<file path="src/rtl/rv32_uart_tx.sv">
// Memory-mapped 8N1 UART transmitter with a TX FIFO, responding on the rv32 data bus.
// Define UART_TX_PARITY_EN to add an even-parity bit between the data bits and the stop bit.
module rv32_uart_tx #(
  parameter logic [31:0] BASE_ADDR       = 32'h0001_0000,
  parameter int unsigned FIFO_DEPTH      = 16,
  parameter logic [15:0] DEFAULT_DIVISOR = 16'd104
) (
  input  logic        clk,
  input  logic        reset,
  input  logic [31:0] address_in,
  input  logic [3:0]  write_mask_in,
  input  logic [31:0] write_value_in,
  output logic [31:0] read_value_out,
  output logic        tx_out
);

  localparam int unsigned PTR_W = (FIFO_DEPTH > 1) ? $clog2(FIFO_DEPTH) : 1;
  localparam int unsigned CNT_W = PTR_W + 1;

`ifdef UART_TX_PARITY_EN
  localparam logic PARITY_SUPPORT = 1'b1;
`else
  localparam logic PARITY_SUPPORT = 1'b0;
`endif

  typedef enum logic [2:0] {
    IDLE,
    START,
    DATA,
    PARITY,
    STOP
  } state_t;

  logic             sel;
  logic [1:0]       offset;
  logic             data_wr;
  logic             status_wr;
  logic             div_wr_lo;
  logic             div_wr_hi;

  logic [7:0]       fifo_mem [FIFO_DEPTH];
  logic [PTR_W-1:0] wr_ptr;
  logic [PTR_W-1:0] rd_ptr;
  logic [CNT_W-1:0] count;
  logic [7:0]       count_byte;
  logic [7:0]       head_byte;
  logic             full;
  logic             empty;
  logic             push;
  logic             pop;
  logic             overflow_set;

  logic             overflow;
  logic [15:0]      divisor;
  logic [15:0]      bit_load;

  state_t           state;
  logic [15:0]      bit_cnt;
  logic             bit_end;
  logic [7:0]       shift_reg;
  logic [2:0]       bit_idx;
  logic             tx_reg;
`ifdef UART_TX_PARITY_EN
  logic             parity_bit;
`endif

  logic             unused_bits;

  // Bus decode
  assign sel       = (address_in[31:4] == BASE_ADDR[31:4]);
  assign offset    = address_in[3:2];
  assign data_wr   = sel && (offset == 2'd0) && write_mask_in[0];
  assign status_wr = sel && (offset == 2'd1) && write_mask_in[0];
  assign div_wr_lo = sel && (offset == 2'd2) && write_mask_in[0];
  assign div_wr_hi = sel && (offset == 2'd2) && write_mask_in[1];

  assign unused_bits = ^{address_in[1:0], write_mask_in[3:2], write_value_in[31:16]};

  // FIFO status and handshakes
  assign full       = (count == CNT_W'(FIFO_DEPTH));
  assign empty      = (count == '0);
  assign count_byte = 8'(count);
  assign head_byte  = fifo_mem[rd_ptr];
  assign bit_end    = (bit_cnt == '0);

  assign pop = !empty && ((state == IDLE) || ((state == STOP) && bit_end));
  // A pop on the same edge frees a slot, so a push into a full FIFO still lands.
  assign push         = data_wr && (!full || pop);
  assign overflow_set = data_wr && full && !pop;

  assign bit_load = (divisor == '0) ? '0 : (divisor - 16'd1);

  always_ff @(posedge clk) begin
    if (push) begin
      fifo_mem[wr_ptr] <= write_value_in[7:0];
    end
  end

  always_ff @(posedge clk or posedge reset) begin
    if (reset) begin
      wr_ptr <= '0;
      rd_ptr <= '0;
      count  <= '0;
    end else begin
      if (push) begin
        wr_ptr <= wr_ptr + PTR_W'(1);
      end
      if (pop) begin
        rd_ptr <= rd_ptr + PTR_W'(1);
      end
      case ({push, pop})
        2'b10:   count <= count + CNT_W'(1);
        2'b01:   count <= count - CNT_W'(1);
        default: count <= count;
      endcase
    end
  end

  always_ff @(posedge clk or posedge reset) begin
    if (reset) begin
      overflow <= 1'b0;
      divisor  <= DEFAULT_DIVISOR;
    end else begin
      if (overflow_set) begin
        overflow <= 1'b1;
      end else if (status_wr && write_value_in[3]) begin
        overflow <= 1'b0;
      end
      if (div_wr_lo) begin
        divisor[7:0] <= write_value_in[7:0];
      end
      if (div_wr_hi) begin
        divisor[15:8] <= write_value_in[15:8];
      end
    end
  end

  // Serialiser: tx_reg is set on the edge that enters each bit so the line never glitches.
  always_ff @(posedge clk or posedge reset) begin
    if (reset) begin
      state     <= IDLE;
      tx_reg    <= 1'b1;
      bit_cnt   <= '0;
      shift_reg <= '0;
      bit_idx   <= '0;
`ifdef UART_TX_PARITY_EN
      parity_bit <= 1'b0;
`endif
    end else begin
      case (state)
        IDLE: begin
          if (!empty) begin
            state     <= START;
            tx_reg    <= 1'b0;
            bit_cnt   <= bit_load;
            shift_reg <= head_byte;
`ifdef UART_TX_PARITY_EN
            parity_bit <= ^head_byte;
`endif
          end
        end
        START: begin
          if (bit_end) begin
            state   <= DATA;
            tx_reg  <= shift_reg[0];
            bit_idx <= '0;
            bit_cnt <= bit_load;
          end else begin
            bit_cnt <= bit_cnt - 16'd1;
          end
        end
        DATA: begin
          if (bit_end) begin
            bit_cnt <= bit_load;
            if (bit_idx == 3'd7) begin
`ifdef UART_TX_PARITY_EN
              state  <= PARITY;
              tx_reg <= parity_bit;
`else
              state  <= STOP;
              tx_reg <= 1'b1;
`endif
            end else begin
              bit_idx   <= bit_idx + 3'd1;
              shift_reg <= {1'b0, shift_reg[7:1]};
              tx_reg    <= shift_reg[1];
            end
          end else begin
            bit_cnt <= bit_cnt - 16'd1;
          end
        end
`ifdef UART_TX_PARITY_EN
        PARITY: begin
          if (bit_end) begin
            state   <= STOP;
            tx_reg  <= 1'b1;
            bit_cnt <= bit_load;
          end else begin
            bit_cnt <= bit_cnt - 16'd1;
          end
        end
`endif
        STOP: begin
          if (bit_end) begin
            if (!empty) begin
              state     <= START;
              tx_reg    <= 1'b0;
              bit_cnt   <= bit_load;
              shift_reg <= head_byte;
`ifdef UART_TX_PARITY_EN
              parity_bit <= ^head_byte;
`endif
            end else begin
              state <= IDLE;
            end
          end else begin
            bit_cnt <= bit_cnt - 16'd1;
          end
        end
        default: begin
          state  <= IDLE;
          tx_reg <= 1'b1;
        end
      endcase
    end
  end

  assign tx_out = tx_reg;

  always_comb begin
    read_value_out = '0;
    if (sel) begin
      case (offset)
        2'd1: begin
          read_value_out[0]    = (state != IDLE);
          read_value_out[1]    = full;
          read_value_out[2]    = empty;
          read_value_out[3]    = overflow;
          read_value_out[4]    = PARITY_SUPPORT;
          read_value_out[15:8] = count_byte;
        end
        2'd2:    read_value_out[15:0] = divisor;
        default: read_value_out = '0;
      endcase
    end
  end

endmodule

</file>
<file path="config.mk">
export PLATFORM = asap7
export DESIGN_NAME = rv32_uart_tx
export DESIGN_NICKNAME = d
export VERILOG_FILES = /design/src/rtl/rv32_uart_tx.sv
export SDC_FILE = /design/constraint.sdc
export NUM_CORES = 1
export LEC_CHECK = 0
export BUFFER_PORTS_ARGS = -buffer_cell BUFx2_ASAP7_75t_R
export CORE_MARGIN = 2
export CORE_UTILIZATION = 30
export CORNER = BC
export CTS_CLUSTER_SIZE = 20
export DETAILED_ROUTE_END_ITERATION = 7
export MAX_ROUTING_LAYER = M5
export SKIP_LAST_GASP = 1
export SLEW_MARGIN = 20
export SYNTH_ARGS = -nofsm -noshare
export SYNTH_HDL_FRONTEND = slang
export SYNTH_SLANG_ARGS = --single-unit
</file>
<file path="constraint.sdc">
# times in ps, capacitances in fF
create_clock -name clk -period 590 [get_ports clk]
set_input_delay 118 -clock clk [delete_from_list [all_inputs] [get_ports clk]]
set_output_delay 118 -clock clk [all_outputs]
set_load 1 [all_outputs]
</file>
==> flow_summary.html, run 1 <==
<table>
<tr><th>Metric</th><th>Value</th></tr>
<tr><th colspan="2">Critical path</th></tr>
<tr><td>Required time worst endpoint</td><td>~470 ps</td></tr>
<tr><td>Maximum fanout along the worst path</td><td>9</td></tr>
<tr><td>Critical Path AT</td><td>313 ps</td></tr>
<tr><td>Cell-by-cell trace of the critical path</td><td>BUFx2 -&gt; OR4x1 -&gt; OR5x1 -&gt; OR3x1 -&gt; OR3x1 -&gt; OAI22x1 -&gt; BUFx2</td></tr>
<tr><td>Cell with the biggest individual delay on the critical path</td><td>OR3x1_ASAP7_75t_R</td></tr>
<tr><td>Startpoint type of the worst setup path</td><td>primary input</td></tr>
<tr><td>Count of buffering cells on the critical path with inverters included</td><td>2</td></tr>
<tr><td>Kind of cell adding the most delay to the critical path</td><td>simple AND/OR/NAND/NOR gates</td></tr>
<tr><td>Setup crit end kind</td><td>output pin</td></tr>
<tr><td>Class of the most critical setup path</td><td>primary input to output pin</td></tr>
<tr><td>CP peak stage delay</td><td>between 40 and 50 ps</td></tr>
<tr><th colspan="2">Cells and area</th></tr>
<tr><td>Final Instance Count excl. Fillers</td><td>roughly 1.5k</td></tr>
<tr><td>Final core occ</td><td>33.0%</td></tr>
<tr><td>Largest registers</td><td>fifo_mem (128), bit_cnt (16), divisor (16)</td></tr>
<tr><td>P&amp;R area growth vs syn</td><td>8.66%</td></tr>
<tr><td>Share of cells above drive strength 1</td><td>around 30%</td></tr>
<tr><td>Diode insertion count for antenna repair</td><td>0</td></tr>
<tr><td>Register with the most flip-flops</td><td>fifo_mem</td></tr>
<tr><td>Number of nets in the final layout</td><td>~1.4k</td></tr>
<tr><td>Number of flip-flops under the largest register name</td><td>128</td></tr>
<tr><th colspan="2">STA</th></tr>
<tr><td>Final setup violation count</td><td>0</td></tr>
<tr><td>Unrepaired setup endpoints after global routing</td><td>false</td></tr>
<tr><td>Fin. Hold Viols</td><td>0</td></tr>
<tr><td>Total negative slack for setup checks</td><td>0 ps</td></tr>
<tr><td>Number of max-slew violations in the final report</td><td>0</td></tr>
<tr><td>Hold_ws</td><td>about 40 ps</td></tr>
<tr><td>Slew @ Worst Pin</td><td>between 200 and 250 ps</td></tr>
<tr><td>Minimum clock period</td><td>approximately 430 ps</td></tr>
<tr><td>Share of the cycle needed by the critical path after routing</td><td>73.1%</td></tr>
<tr><td>Highest Clock Rate</td><td>about 2.3 GHz</td></tr>
<tr><td>Worst Skew</td><td>between 10 and 15 ps</td></tr>
<tr><td>Worst max-slew margin expressed relative to the limit</td><td>34.1%</td></tr>
<tr><th colspan="2">Floorplanning</th></tr>
<tr><td>Vert. Die Dim</td><td>approximately 27 µm</td></tr>
<tr><td>Die extent in x</td><td>between 20 and 30 µm</td></tr>
<tr><td>Die Area</td><td>around 720 µm²</td></tr>
<tr><td>Number of core rows</td><td>84</td></tr>
<tr><td>Starting utilization of the core area</td><td>between 30% and 40%</td></tr>
<tr><td>Number of I/O pins</td><td>roughly 100</td></tr>
<tr><td>Placeable Area</td><td>a little over 500 µm²</td></tr>
<tr><th colspan="2">Synthesis</th></tr>
<tr><td>Warnings from Yosys</td><td>1</td></tr>
<tr><td>Yosys reg bits</td><td>around 190</td></tr>
<tr><td>Post-synthesis cell type with the largest combined area</td><td>DFFHQNx1_ASAP7_75t_R</td></tr>
<tr><td>Most used standard cells in the synthesized netlist</td><td>175 x INVx1_ASAP7_75t_R, 155 x AO21x1_ASAP7_75t_R, 154 x OA21x2_ASAP7_75t_R</td></tr>
<tr><td>Most area-consuming cells after synthesis</td><td>DFFHQNx1_ASAP7_75t_R 24%, DFFASRHQNx1_ASAP7_75t_R 15%, OA21x2_ASAP7_75t_R 10%, AO21x1_ASAP7_75t_R 8.6%, NAND2x1_ASAP7_75t_R 5.7%</td></tr>
<tr><td>Async set-or-reset flop fraction in the synthesized netlist</td><td>around 32%</td></tr>
<tr><td>Flip-flop cell with the highest count after synthesis</td><td>DFFHQNx1_ASAP7_75t_R</td></tr>
<tr><td>Cells after synthesis</td><td>roughly 1.3k</td></tr>
<tr><td>Count of unique library cells instantiated by Yosys</td><td>44</td></tr>
<tr><td>Area of the mapped netlist</td><td>~160 µm²</td></tr>
<tr><td>Seq/Total Area, Yosys</td><td>between 30% and 40%</td></tr>
<tr><td>Area share of the largest cell type after synthesis</td><td>between 20% and 30%</td></tr>
<tr><td>Most repeated cell in the gate-level netlist after synthesis</td><td>INVx1_ASAP7_75t_R</td></tr>
<tr><td>Average instance area after synthesis</td><td>approximately 0.12 µm²</td></tr>
<tr><th colspan="2">Placement</th></tr>
<tr><td>Gp weighted congestion</td><td>roughly 0.61</td></tr>
<tr><td>Post-DP HPWL</td><td>2.58 mm</td></tr>
<tr><td>Placed cell count</td><td>between 1k and 1.5k</td></tr>
<tr><td>Input/output buffers</td><td>66</td></tr>
<tr><th colspan="2">CTS</th></tr>
<tr><td>Clock insertion delay at the later pin of the skew report</td><td>between 60 and 70 ps</td></tr>
<tr><td>Depth of the CTS H-tree</td><td>4</td></tr>
<tr><td>Total clock sinks</td><td>189</td></tr>
<tr><td>Largest buffer count on any clock path</td><td>2</td></tr>
<tr><td>Number of hold-repair buffers added at the cts stage</td><td>0</td></tr>
<tr><td>TritonCTS clock tree</td><td>built</td></tr>
<tr><td>Total of cells resized after clock tree synthesis</td><td>0</td></tr>
<tr><td>Clock transition time at the flip-flop clock pins of the worst setup and hold paths</td><td>approximately 13 ps</td></tr>
<tr><td>Master cell of the clock root buffer</td><td>BUFx8_ASAP7_75t_R</td></tr>
<tr><td># Post-CTS Setup Buffers</td><td>0</td></tr>
<tr><td>Number of clock buffers inserted by TritonCTS</td><td>17</td></tr>
<tr><th colspan="2">Detailed routing</th></tr>
<tr><td>Drt first pass iters</td><td>4</td></tr>
<tr><td>Number of remaining DRC errors</td><td>0</td></tr>
<tr><td>Final Routed Wirelength</td><td>approximately 3.7 mm</td></tr>
<tr><td>Mean number of vias per cell</td><td>7.59</td></tr>
<tr><td>Number of nets with antenna violations after detailed routing</td><td>0</td></tr>
<tr><td>Total via count after detailed routing</td><td>11.4k</td></tr>
<tr><td>Wirelength per Cell</td><td>approximately 2.5 µm</td></tr>
<tr><td>Violation count after the first detailed-route iteration</td><td>between 200 and 300</td></tr>
<tr><th colspan="2">Global routing</th></tr>
<tr><td>Grt ovf</td><td>0</td></tr>
<tr><td>First-pass GRT wire length</td><td>between 5 and 6 mm</td></tr>
<tr><td>Total track usage</td><td>under 10%</td></tr>
<tr><td>Maximum number of pins on one net before global-route repair</td><td>between 50 and 60</td></tr>
<tr><td>Via count of the first global-routing pass</td><td>just over 10k</td></tr>
<tr><th colspan="2">Power and ir drop</th></tr>
<tr><td>Worst VDD drop</td><td>about 3400 µV</td></tr>
<tr><td>Static leakage</td><td>roughly 120 nW</td></tr>
<tr><td>Total power divided by cell area</td><td>roughly 6000 nW/µm²</td></tr>
<tr><td>Total Power</td><td>0.00102 W</td></tr>
<tr><th colspan="2">Outcome</th></tr>
<tr><td>Outcome</td><td>completed</td></tr>
<tr><th colspan="2">Min path</th></tr>
<tr><td>Worst Hold Class</td><td>flip-flop to flip-flop</td></tr>
<tr><th colspan="2">Flow run</th></tr>
<tr><td>Maximum Capacitance Violations</td><td>0</td></tr>
</table>
## where the power goes
part | switching [W] | internal [W] | total [W]
combinational | 0.0000191 | 0.00000705 | 0.0000262
sequential | 0.0000000000560 | 0.000440 | 0.000440
clock | 0.000235 | 0.000317 | 0.000552
total | 0.000255 | 0.000764 | 0.00102
## through the flow
step	instance area [µm²]	setup slack (ps)
detailed placement	162	144
floorplan	160	184
finish	170	159
CTS	170	160
global route	170	155
global placement	162	144
## cells in the final DEF (no fill, tap or decap), types with 32 or more instances in the layout
cell                     Yosys  routed
AND3x1_ASAP7_75t_R          32      32
OA21x2_ASAP7_75t_R         154     154
INVx1_ASAP7_75t_R          175     174
AO21x1_ASAP7_75t_R         155     154
BUFx2_ASAP7_75t_R           88      66
OR3x1_ASAP7_75t_R           52      52
OA211x2_ASAP7_75t_R         73      73
DFFASRHQNx1_ASAP7_75t_R     61      61
NAND2x1_ASAP7_75t_R        103     103
TIEHIx1_ASAP7_75t_R          1      61
DFFHQNx1_ASAP7_75t_R       128     128
## cell type report
cell class | instances | area [µm²]
Clock buffer | 20 | 6.09
Tap cell | 168 | 4.90
Tie cell | 77 | 3.37
Inverter | 175 | 7.67
Multi-Input combinational cell | 787 | 80.3
Sequential cell | 189 | 60.4
Timing Repair Buffer | 74 | 5.63
Fill cell | 2465 | 346
Clock inverter | 12 | 1.98
## worst paths after layout
path | from | to | slack [ps] | depth (start not counted)
setup / recovery | address_in[9] | read_value_out[9] | 159 | 7
hold / removal | bit_cnt[15] | bit_cnt[15] | 40 | 1
setup reg to reg | bit_cnt[0] | wr_ptr[3] | 190 | 6
hold reg to reg | bit_cnt[15] | bit_cnt[15] | 40 | 1
max in group asynchronous | reset | bit_cnt[7] | 420 | 3
min in group asynchronous | reset | wr_ptr[0] | 83 | 2
## routing by layer
layer	vias up	GRT usage, %	routed length [µm]
M7	-	-	0
M6	0	-	0
M5	0	1.99	136
M4	85	1.69	222
M3	523	12.4	1850
M2	6415	13.8	1510
M1	4370	-	-
## logic make-up after synthesis
group | after synthesis | share of synthesized area [%]
AO/OA/AOI/OAI | 453 | 30.1
XOR/XNOR | 20 | 2.05
adder cells (fa/ha/maj) | 4 | 0.428
buffers and inverters | 278 | 10.2
flip-flops | 189 | 38.5
other | 2 | 0.0558
AND/OR/NAND/NOR | 310 | 18.6
Power figures use the tool's default switching activity.
==> inputs of run 2 (changes only) <==
- clock period: 590 -> 380 ps (I/O delays scaled with it)
==> flow_summary.html, run 2 (synthesis gave the netlist of run 1 again) <==
<table>
<tr><th>Metric</th><th>Value</th></tr>
<tr><th colspan="2">Cells and area</th></tr>
<tr><td>Largest registers</td><td>fifo_mem (128), bit_cnt (16), divisor (16)</td></tr>
<tr><td>Top library cells by usage in the layout, fill and taps aside</td><td>174 x INVx1_ASAP7_75t_R, 154 x AO21x1_ASAP7_75t_R, 154 x OA21x2_ASAP7_75t_R, 128 x DFFHQNx1_ASAP7_75t_R, 103 x NAND2x1_ASAP7_75t_R</td></tr>
<tr><td>Number of nets in the final layout</td><td>1411 (+1.3%)</td></tr>
<tr><td>Cell area after layout</td><td>173 µm² (+1.6%)</td></tr>
<tr><td>P&amp;R area growth vs syn</td><td>10.4%</td></tr>
<tr><td>Register with the most flip-flops</td><td>fifo_mem</td></tr>
<tr><td>Share of cells above drive strength 1</td><td>31.7% (+0.92 points)</td></tr>
<tr><td>Number of flip-flops under the largest register name</td><td>128 (unchanged)</td></tr>
<tr><td>Most frequent standard cell in the layout excluding fill and tap cells</td><td>INVx1_ASAP7_75t_R</td></tr>
<tr><td>Diode insertion count for antenna repair</td><td>0 (unchanged)</td></tr>
<tr><th colspan="2">STA</th></tr>
<tr><td>Unrepaired setup endpoints after global routing</td><td>false</td></tr>
<tr><td>Share of the cycle needed by the critical path after routing</td><td>91.2%</td></tr>
<tr><td>Minimum clock period</td><td>between 300 and 400 ps</td></tr>
<tr><td>Worst max-slew margin expressed relative to the limit</td><td>50.3% (+16 points)</td></tr>
<tr><td>Highest Clock Rate</td><td>between 2 and 3 GHz</td></tr>
<tr><td>Slew @ Worst Pin</td><td>159 ps (-51.7 ps)</td></tr>
<tr><td>Worst Skew</td><td>12.5 ps (+1.98 ps)</td></tr>
<tr><td>Number of max-slew violations in the final report</td><td>0 (unchanged)</td></tr>
<tr><td>Hold_ws</td><td>27.1 ps (-12.7 ps)</td></tr>
<tr><td>Final setup violation count</td><td>0 (unchanged)</td></tr>
<tr><td>Total negative slack for setup checks</td><td>0 ps (unchanged)</td></tr>
<tr><td>Fin. Hold Viols</td><td>0 (unchanged)</td></tr>
<tr><th colspan="2">CTS</th></tr>
<tr><td>Depth of the CTS H-tree</td><td>4 (unchanged)</td></tr>
<tr><td># Post-CTS Setup Buffers</td><td>0 (unchanged)</td></tr>
<tr><td>Total clock sinks</td><td>189 (unchanged)</td></tr>
<tr><td>Number of hold-repair buffers added at the cts stage</td><td>0 (unchanged)</td></tr>
<tr><td>Clock insertion delay at the later pin of the skew report</td><td>68 ps (about the same)</td></tr>
<tr><td>Largest buffer count on any clock path</td><td>2 (unchanged)</td></tr>
<tr><td>Master cell of the clock root buffer</td><td>BUFx8_ASAP7_75t_R</td></tr>
<tr><td>Total of cells resized after clock tree synthesis</td><td>0 (unchanged)</td></tr>
<tr><td>Number of clock buffers inserted by TritonCTS</td><td>17 (unchanged)</td></tr>
<tr><td>Clock transition time at the flip-flop clock pins of the worst setup and hold paths</td><td>12 ps (about the same)</td></tr>
<tr><td>TritonCTS clock tree</td><td>built</td></tr>
<tr><th colspan="2">Critical path</th></tr>
<tr><td>Register-to-register setup slack</td><td>51 ps (-139 ps)</td></tr>
<tr><td>Cell with the biggest individual delay on the critical path</td><td>OR3x1_ASAP7_75t_R</td></tr>
<tr><td>Kind of cell adding the most delay to the critical path</td><td>simple AND/OR/NAND/NOR gates</td></tr>
<tr><td>Maximum fanout along the worst path</td><td>9 (unchanged)</td></tr>
<tr><td>Setup crit end kind</td><td>output pin</td></tr>
<tr><td>Critical Path AT</td><td>270 ps (-43 ps)</td></tr>
<tr><td>Startpoint type of the worst setup path</td><td>primary input</td></tr>
<tr><td>Reg-to-reg startpoint</td><td>bit_cnt[0]</td></tr>
<tr><td>Endpoint of the worst register-to-register path</td><td>count[3]</td></tr>
<tr><td>Class of the most critical setup path</td><td>primary input to output pin</td></tr>
<tr><td>Cell-by-cell trace of the critical path</td><td>BUFx2 -&gt; OR4x1 -&gt; OR5x1 -&gt; OR3x1 -&gt; OR3x1 -&gt; OAI22x1 -&gt; BUFx2</td></tr>
<tr><td>Required time worst endpoint</td><td>304 ps (-168 ps)</td></tr>
<tr><td>Worst r2r path cells</td><td>11 (+5)</td></tr>
<tr><td>Count of buffering cells on the critical path with inverters included</td><td>2 (unchanged)</td></tr>
<tr><td>CP peak stage delay</td><td>48 ps (about the same)</td></tr>
<tr><th colspan="2">Global routing</th></tr>
<tr><td>Via count of the first global-routing pass</td><td>10.4k (+1.5%)</td></tr>
<tr><td>Total track usage</td><td>8.04% (+0.039 points)</td></tr>
<tr><td>First-pass GRT wire length</td><td>5.75 mm (+1.8%)</td></tr>
<tr><td>Grt ovf</td><td>0 (unchanged)</td></tr>
<tr><td>Maximum number of pins on one net before global-route repair</td><td>38 (-25%)</td></tr>
<tr><th colspan="2">Power and ir drop</th></tr>
<tr><td>Total power divided by cell area</td><td>9420 nW/µm² (+58%)</td></tr>
<tr><td>Worst VDD drop</td><td>4090 µV (+20%)</td></tr>
<tr><td>Static leakage</td><td>124 nW (+2.5%)</td></tr>
<tr><th colspan="2">Floorplanning</th></tr>
<tr><td>Die extent in x</td><td>26.9 µm (unchanged)</td></tr>
<tr><td>Number of I/O pins</td><td>103 (unchanged)</td></tr>
<tr><td>Number of core rows</td><td>84 (unchanged)</td></tr>
<tr><td>Starting utilization of the core area</td><td>30.3% (unchanged)</td></tr>
<tr><td>Placeable Area</td><td>517 µm² (unchanged)</td></tr>
<tr><td>Vert. Die Dim</td><td>26.9 µm (unchanged)</td></tr>
<tr><td>Die Area</td><td>722 µm² (unchanged)</td></tr>
<tr><th colspan="2">Detailed routing</th></tr>
<tr><td>Violation count after the first detailed-route iteration</td><td>264 (-2.2%)</td></tr>
<tr><td>Number of nets with antenna violations after detailed routing</td><td>0 (unchanged)</td></tr>
<tr><td>Drt first pass iters</td><td>4 (unchanged)</td></tr>
<tr><td>Total via count after detailed routing</td><td>11.6k (+2.2%)</td></tr>
<tr><td>Final Routed Wirelength</td><td>3.79 mm (+2.0%)</td></tr>
<tr><td>Number of remaining DRC errors</td><td>0 (unchanged)</td></tr>
<tr><td>Wirelength per Cell</td><td>2.49 µm (+0.76%)</td></tr>
<tr><td>Mean number of vias per cell</td><td>7.66 (+1.0%)</td></tr>
<tr><th colspan="2">Min path</th></tr>
<tr><td>Worst Hold Class</td><td>primary input to flip-flop</td></tr>
<tr><td>Worst Hold Path EP</td><td>divisor[9]</td></tr>
<tr><td>Number of instances on the worst hold path</td><td>2 (+1)</td></tr>
<tr><td>Launch point of the worst hold path</td><td>write_value_in[9]</td></tr>
<tr><th colspan="2">Placement</th></tr>
<tr><td>Gp weighted congestion</td><td>0.598 (-2.0%)</td></tr>
<tr><td>Post-Place Cell Area</td><td>164 µm² (+1.0%)</td></tr>
<tr><td>Input/output buffers</td><td>66 (unchanged)</td></tr>
<tr><td>Post-DP HPWL</td><td>2.65 mm (+2.7%)</td></tr>
<tr><th colspan="2">Outcome</th></tr>
<tr><td>Outcome</td><td>completed</td></tr>
<tr><th colspan="2">Flow run</th></tr>
<tr><td>Maximum Capacitance Violations</td><td>0 (unchanged)</td></tr>
</table>
run 2: cell types whose count changed in the layout (fill, tap and decap cells not counted), sizes merged:
| cell | change |
|---|---|
| BUF | +20 |
| CKINVDC | +3 |
| INV | -5 |
run 2: final cells by class:
type	instances	area [µm²]
sequential	189	60.4
multi-input combinational	787	80.3
tie	77	3.37
clock inverter	10	2.42
inverter	175	7.67
clock buffer	22	6.81
tap	168	4.90
fill	2379	344
timing repair buffer	92	7.26
run 2: per-stage QoR:
| stage | std cells | total power (W) | worst slack [ps] | util (%) |
|---|---|---|---|---|
| detailed placement | 1488 | 0.000744 | 34.5 | 31.7 |
| global placement | 1488 | 0.000744 | 34.1 | 31.7 |
| global route | 1520 | 0.00166 | 27.8 | 33.5 |
| floorplan | 1331 | 0.000728 | 32.5 | - |
| finish | 1520 | 0.00163 | 33.5 | 33.5 |
| CTS | 1520 | 0.00164 | 34.1 | 33.5 |
run 2: routing by layer:
metal / global-route usage (%) / wire length [µm] / vias up
M3: 12.4 / 1860 / 568
M1: - / - / 4406
M7: - / 0 / -
M5: 1.93 / 137 / 0
M4: 1.29 / 236 / 91
M2: 14.4 / 1550 / 6584
M6: - / 0 / 0
run 2: power breakdown:
| part | switching [W] | total [W] | internal [W] |
|---|---|---|---|
| Sequential | 0.0000000000870 | 0.000683 | 0.000683 |
| Clock | 0.000363 | 0.000908 | 0.000545 |
| Combinational | 0.0000295 | 0.0000408 | 0.0000112 |
run 2: how the worst max path moves through the flow:
stage / slack (ps) / cells after the start / startpoint / endpoint
final: 34 / 7 / address_in[9] / read_value_out[11]
after global routing: 28 / 7 / address_in[9] / read_value_out[11]
after CTS: 34 / 7 / address_in[9] / read_value_out[8]
after detailed placement: 34 / 7 / address_in[9] / read_value_out[8]
after global placement: 34 / 7 / address_in[9] / read_value_out[8]
after floorplan: 33 / 13 / address_in[9] / count[3]
==> inputs of run 3 (changes only) <==
- ABC_AREA: unset -> 1
==> flow_summary.html, run 3 <==
<table>
<tr><th>Metric</th><th>Value</th></tr>
<tr><th colspan="2">Detailed routing</th></tr>
<tr><td>Drt first pass iters</td><td>4 (unchanged)</td></tr>
<tr><td>Wirelength per Cell</td><td>2.17 µm (-13%)</td></tr>
<tr><td>M3 WL</td><td>1.85 mm (-0.97%)</td></tr>
<tr><td>Mean number of vias per cell</td><td>6.84 (-11%)</td></tr>
<tr><td>M4 Routed Length</td><td>199 µm (-16%)</td></tr>
<tr><td>Routed length on M2</td><td>1.50 mm (-3.7%)</td></tr>
<tr><td>Number of remaining DRC errors</td><td>0 (unchanged)</td></tr>
<tr><td>Total via count after detailed routing</td><td>11.7k (+0.61%)</td></tr>
<tr><td>Violation count after the first detailed-route iteration</td><td>181 (-31%)</td></tr>
<tr><td>Final Routed Wirelength</td><td>3.72 mm (-2.0%)</td></tr>
<tr><td>Number of nets with antenna violations after detailed routing</td><td>0 (unchanged)</td></tr>
<tr><th colspan="2">STA</th></tr>
<tr><td>Worst Skew</td><td>5.77 ps (-6.69 ps)</td></tr>
<tr><td>Worst max-slew margin expressed relative to the limit</td><td>44.3% (-6.0 points)</td></tr>
<tr><td>Minimum clock period</td><td>354 ps (+7.82 ps)</td></tr>
<tr><td>Total negative slack for setup checks</td><td>0 ps (unchanged)</td></tr>
<tr><td>Highest Clock Rate</td><td>2.82 GHz (-2.2%)</td></tr>
<tr><td>Slew @ Worst Pin</td><td>178 ps (+19.1 ps)</td></tr>
<tr><td>Final setup violation count</td><td>0 (unchanged)</td></tr>
<tr><td>Number of max-slew violations in the final report</td><td>0 (unchanged)</td></tr>
<tr><td>Unrepaired setup endpoints after global routing</td><td>false</td></tr>
<tr><td>Hold_ws</td><td>23.9 ps (-3.26 ps)</td></tr>
<tr><td>Share of the cycle needed by the critical path after routing</td><td>93.2% (+2.1 points)</td></tr>
<tr><td>Fin. Hold Viols</td><td>0 (unchanged)</td></tr>
<tr><th colspan="2">CTS</th></tr>
<tr><td>Largest buffer count on any clock path</td><td>2 (unchanged)</td></tr>
<tr><td>Depth of the CTS H-tree</td><td>4 (unchanged)</td></tr>
<tr><td>Clock insertion delay at the later pin of the skew report</td><td>63 ps (-4 ps)</td></tr>
<tr><td>Master cell of the clock root buffer</td><td>BUFx8_ASAP7_75t_R</td></tr>
<tr><td>Number of clock buffers inserted by TritonCTS</td><td>17 (unchanged)</td></tr>
<tr><td># Post-CTS Setup Buffers</td><td>0 (unchanged)</td></tr>
<tr><td>Total of cells resized after clock tree synthesis</td><td>0 (unchanged)</td></tr>
<tr><td>Number of hold-repair buffers added at the cts stage</td><td>0 (unchanged)</td></tr>
<tr><td>TritonCTS clock tree</td><td>built</td></tr>
<tr><td>Total clock sinks</td><td>189 (unchanged)</td></tr>
<tr><td>Clock transition time at the flip-flop clock pins of the worst setup and hold paths</td><td>13 ps (about the same)</td></tr>
<tr><th colspan="2">Critical path</th></tr>
<tr><td>Register-to-register setup slack</td><td>26 ps (-25 ps)</td></tr>
<tr><td>Critical Path AT</td><td>400 ps (+129 ps)</td></tr>
<tr><td>Setup crit end kind</td><td>flip-flop</td></tr>
<tr><td>Startpoint type of the worst setup path</td><td>flip-flop</td></tr>
<tr><td>First element of the critical path</td><td>bit_cnt[0]</td></tr>
<tr><td>Required time worst endpoint</td><td>425 ps (+121 ps)</td></tr>
<tr><td>Maximum fanout along the worst path</td><td>5 (-4)</td></tr>
<tr><td>Destination of the critical timing path</td><td>count[3]</td></tr>
<tr><td>Reg-to-reg startpoint</td><td>bit_cnt[0]</td></tr>
<tr><td>Endpoint of the worst register-to-register path</td><td>count[3]</td></tr>
<tr><td>Worst r2r path cells</td><td>15 (+4)</td></tr>
<tr><td>Class of the most critical setup path</td><td>flip-flop to flip-flop</td></tr>
<tr><th colspan="2">Cells and area</th></tr>
<tr><td>Number of nets in the final layout</td><td>1594 (+13%)</td></tr>
<tr><td>Most frequent standard cell in the layout excluding fill and tap cells</td><td>NAND2x1_ASAP7_75t_R</td></tr>
<tr><td>Top library cells by usage in the layout, fill and taps aside</td><td>307 x NAND2x1_ASAP7_75t_R, 171 x AO21x1_ASAP7_75t_R, 161 x INVx1_ASAP7_75t_R, 128 x DFFHQNx1_ASAP7_75t_R, 111 x NAND3x1_ASAP7_75t_R</td></tr>
<tr><td>Share of cells above drive strength 1</td><td>14.0% (-18 points)</td></tr>
<tr><td>Register with the most flip-flops</td><td>fifo_mem</td></tr>
<tr><td>P&amp;R area growth vs syn</td><td>10.2%</td></tr>
<tr><td>Cell area after layout</td><td>196 µm² (+13%)</td></tr>
<tr><td>Largest registers</td><td>fifo_mem (128), bit_cnt (16), divisor (16)</td></tr>
<tr><td>Sequential cell area</td><td>60.4 µm² (unchanged)</td></tr>
<tr><td>Multi-input combinational cell area</td><td>103 µm² (+28%)</td></tr>
<tr><td>Fillers</td><td>2717 (+14%)</td></tr>
<tr><td>Diode insertion count for antenna repair</td><td>0 (unchanged)</td></tr>
<tr><td>Number of flip-flops under the largest register name</td><td>128 (unchanged)</td></tr>
<tr><th colspan="2">Global routing</th></tr>
<tr><td>First-pass GRT wire length</td><td>5.77 mm (+0.37%)</td></tr>
<tr><td>Total track usage</td><td>7.32% (-0.72 points)</td></tr>
<tr><td>Maximum number of pins on one net before global-route repair</td><td>69 (+82%)</td></tr>
<tr><td>Via count of the first global-routing pass</td><td>10.9k (+5.3%)</td></tr>
<tr><td>Grt ovf</td><td>0 (unchanged)</td></tr>
<tr><th colspan="2">Synthesis</th></tr>
<tr><td>Warnings from Yosys</td><td>1 (unchanged)</td></tr>
<tr><td>Average instance area after synthesis</td><td>0.125 µm² (-0.18%)</td></tr>
<tr><td>Most repeated cell in the gate-level netlist after synthesis</td><td>NAND2x1_ASAP7_75t_R</td></tr>
<tr><td>Cells after synthesis</td><td>1430 (+14%)</td></tr>
<tr><td>Simple-gate share of the synthesized area</td><td>34.2% (+16 points)</td></tr>
<tr><td>Post-synthesis cell type with the largest combined area</td><td>DFFHQNx1_ASAP7_75t_R</td></tr>
<tr><td>Area share of the largest cell type after synthesis</td><td>20.9% (-2.9 points)</td></tr>
<tr><td>Share of the synthesized area in compound gates (AO/OA/AOI/OAI)</td><td>21.6% (-8.5 points)</td></tr>
<tr><td>Dominant combinational cell family by area after synthesis</td><td>simple AND/OR/NAND/NOR gates</td></tr>
<tr><td>Yosys reg bits</td><td>189 (unchanged)</td></tr>
<tr><td>Seq/Total Area, Yosys</td><td>33.9% (-4.6 points)</td></tr>
<tr><td>Count of unique library cells instantiated by Yosys</td><td>40 (-9.1%)</td></tr>
<tr><td>Most area-consuming cells after synthesis</td><td>DFFHQNx1_ASAP7_75t_R 21%, NAND2x1_ASAP7_75t_R 15%, DFFASRHQNx1_ASAP7_75t_R 13%, NAND3x1_ASAP7_75t_R 10%, AO21x1_ASAP7_75t_R 8.4%</td></tr>
<tr><td>Async set-or-reset flop fraction in the synthesized netlist</td><td>32.3% (unchanged)</td></tr>
<tr><td>Most used standard cells in the synthesized netlist</td><td>307 x NAND2x1_ASAP7_75t_R, 171 x AO21x1_ASAP7_75t_R, 163 x INVx1_ASAP7_75t_R</td></tr>
<tr><td>XOR/XNOR share of the synthesized area</td><td>1.80% (-0.25 points)</td></tr>
<tr><td>Adder-cell share of the synthesized area</td><td>0.229% (-0.20 points)</td></tr>
<tr><td>Area of the mapped netlist</td><td>178 µm² (+14%)</td></tr>
<tr><td>Flip-flop cell with the highest count after synthesis</td><td>DFFHQNx1_ASAP7_75t_R</td></tr>
<tr><th colspan="2">Flow run</th></tr>
<tr><td>Maximum Capacitance Violations</td><td>0 (unchanged)</td></tr>
<tr><th colspan="2">Floorplanning</th></tr>
<tr><td>Vert. Die Dim</td><td>28.4 µm (+5.6%)</td></tr>
<tr><td>Die Area</td><td>805 µm² (+12%)</td></tr>
<tr><td>Die extent in x</td><td>28.4 µm (+5.6%)</td></tr>
<tr><td>Number of I/O pins</td><td>103 (unchanged)</td></tr>
<tr><td>Starting utilization of the core area</td><td>30.5% (+0.18 points)</td></tr>
<tr><td>Number of core rows</td><td>89 (+6.0%)</td></tr>
<tr><td>Placeable Area</td><td>584 µm² (+13%)</td></tr>
<tr><th colspan="2">Placement</th></tr>
<tr><td>Input/output buffers</td><td>66 (unchanged)</td></tr>
<tr><td>Post-Place Cell Area</td><td>187 µm² (+14%)</td></tr>
<tr><td>Post-DP HPWL</td><td>2.72 mm (+2.6%)</td></tr>
<tr><td>Gp weighted congestion</td><td>0.621 (+3.9%)</td></tr>
<tr><th colspan="2">Min path</th></tr>
<tr><td>Launch point of the worst hold path</td><td>write_value_in[14]</td></tr>
<tr><td>Worst Hold Class</td><td>primary input to flip-flop</td></tr>
<tr><th colspan="2">Power and ir drop</th></tr>
<tr><td>Total power divided by cell area</td><td>8370 nW/µm² (-11%)</td></tr>
<tr><td>Static leakage</td><td>128 nW (+3.1%)</td></tr>
<tr><td>Worst VDD drop</td><td>5660 µV (+39%)</td></tr>
<tr><th colspan="2">Outcome</th></tr>
<tr><td>Outcome</td><td>completed</td></tr>
</table>
## run 3: layout make-up
cell class                      count  share of cell area (%)
Tap cell                          178                    2.64
Multi-Input combinational cell    979                    52.5
Clock inverter                     12                    1.46
Tie cell                           77                    1.72
Clock buffer                       20                    3.37
Inverter                          163                    3.65
Sequential cell                   189                    30.8
Timing Repair Buffer               95                    3.89
## run 3: where the power goes
part | total (W) | switching, W | internal [W]
Combinational | 0.0000505 | 0.0000389 | 0.0000115
Sequential | 0.000676 | 0.000000000125 | 0.000676
Clock | 0.000916 | 0.000377 | 0.000540
## run 3: cell families after synthesis
kind of cell / Yosys count
AOI/OAI and AO/OA: 371
other: 2
buffers and inverters: 260
and+or+nand+nor: 586
adders and majority gates: 2
xor gates and xnor gates: 20
DFF: 189
## run 3: per-layer routing
metal / share of wire, % / GRT usage (%) / vias to the layer above
M1: - / - / 4693
M7: 0 / - / -
M5: 4.7 / 1.76 / 0
M6: 0 / - / 0
M4: 5.4 / 1.27 / 101
M2: 40 / 12.6 / 6515
M3: 50 / 11.6 / 411
## run 3: how the worst min path moves through the flow
stage                      to  slack [ps]  cells past startpoint
3_3_place_gp   fifo_mem[0][0]          35                      1
5_1_grt           divisor[14]          21                      3
3_5_place_dp   fifo_mem[0][7]          35                      1
2_1_floorplan  fifo_mem[0][0]          34                      1
6_report          divisor[14]          24                      3
4_1_cts           divisor[14]          20                      3
## run 3: worst max-delay path, stage by stage, from the launching register on
cell and delay, ps:
DFFASRHQNx1_ASAP7_75t_R 58, NAND2x2_ASAP7_75t_R 25, NOR2x2_ASAP7_75t_R 18, NAND2x2_ASAP7_75t_R 16, OAI21x1_ASAP7_75t_R 14, INVx1_ASAP7_75t_R 25, NOR2x1_ASAP7_75t_R 19, NAND2x1_ASAP7_75t_R 20
INVx1_ASAP7_75t_R 19, FAx1_ASAP7_75t_R 29, INVx1_ASAP7_75t_R 15, FAx1_ASAP7_75t_R 18, INVx1_ASAP7_75t_R 15, AOI21x1_ASAP7_75t_R 13, AOI21x1_ASAP7_75t_R 8, XNOR2x2_ASAP7_75t_R 21
## run 3: stage by stage
stage | worst slack (ps) | total power [W] | cells | utilization, %
after floorplan | 41.0 | 0.000737 | 1505 | -
after global placement | 36.5 | 0.000747 | 1681 | 32.0
after detailed placement | 32.9 | 0.000747 | 1681 | 32.0
after CTS | 25.8 | 0.00165 | 1713 | 33.6
after global routing | 11.0 | 0.00167 | 1713 | 33.6
final | 25.7 | 0.00164 | 1713 | 33.6
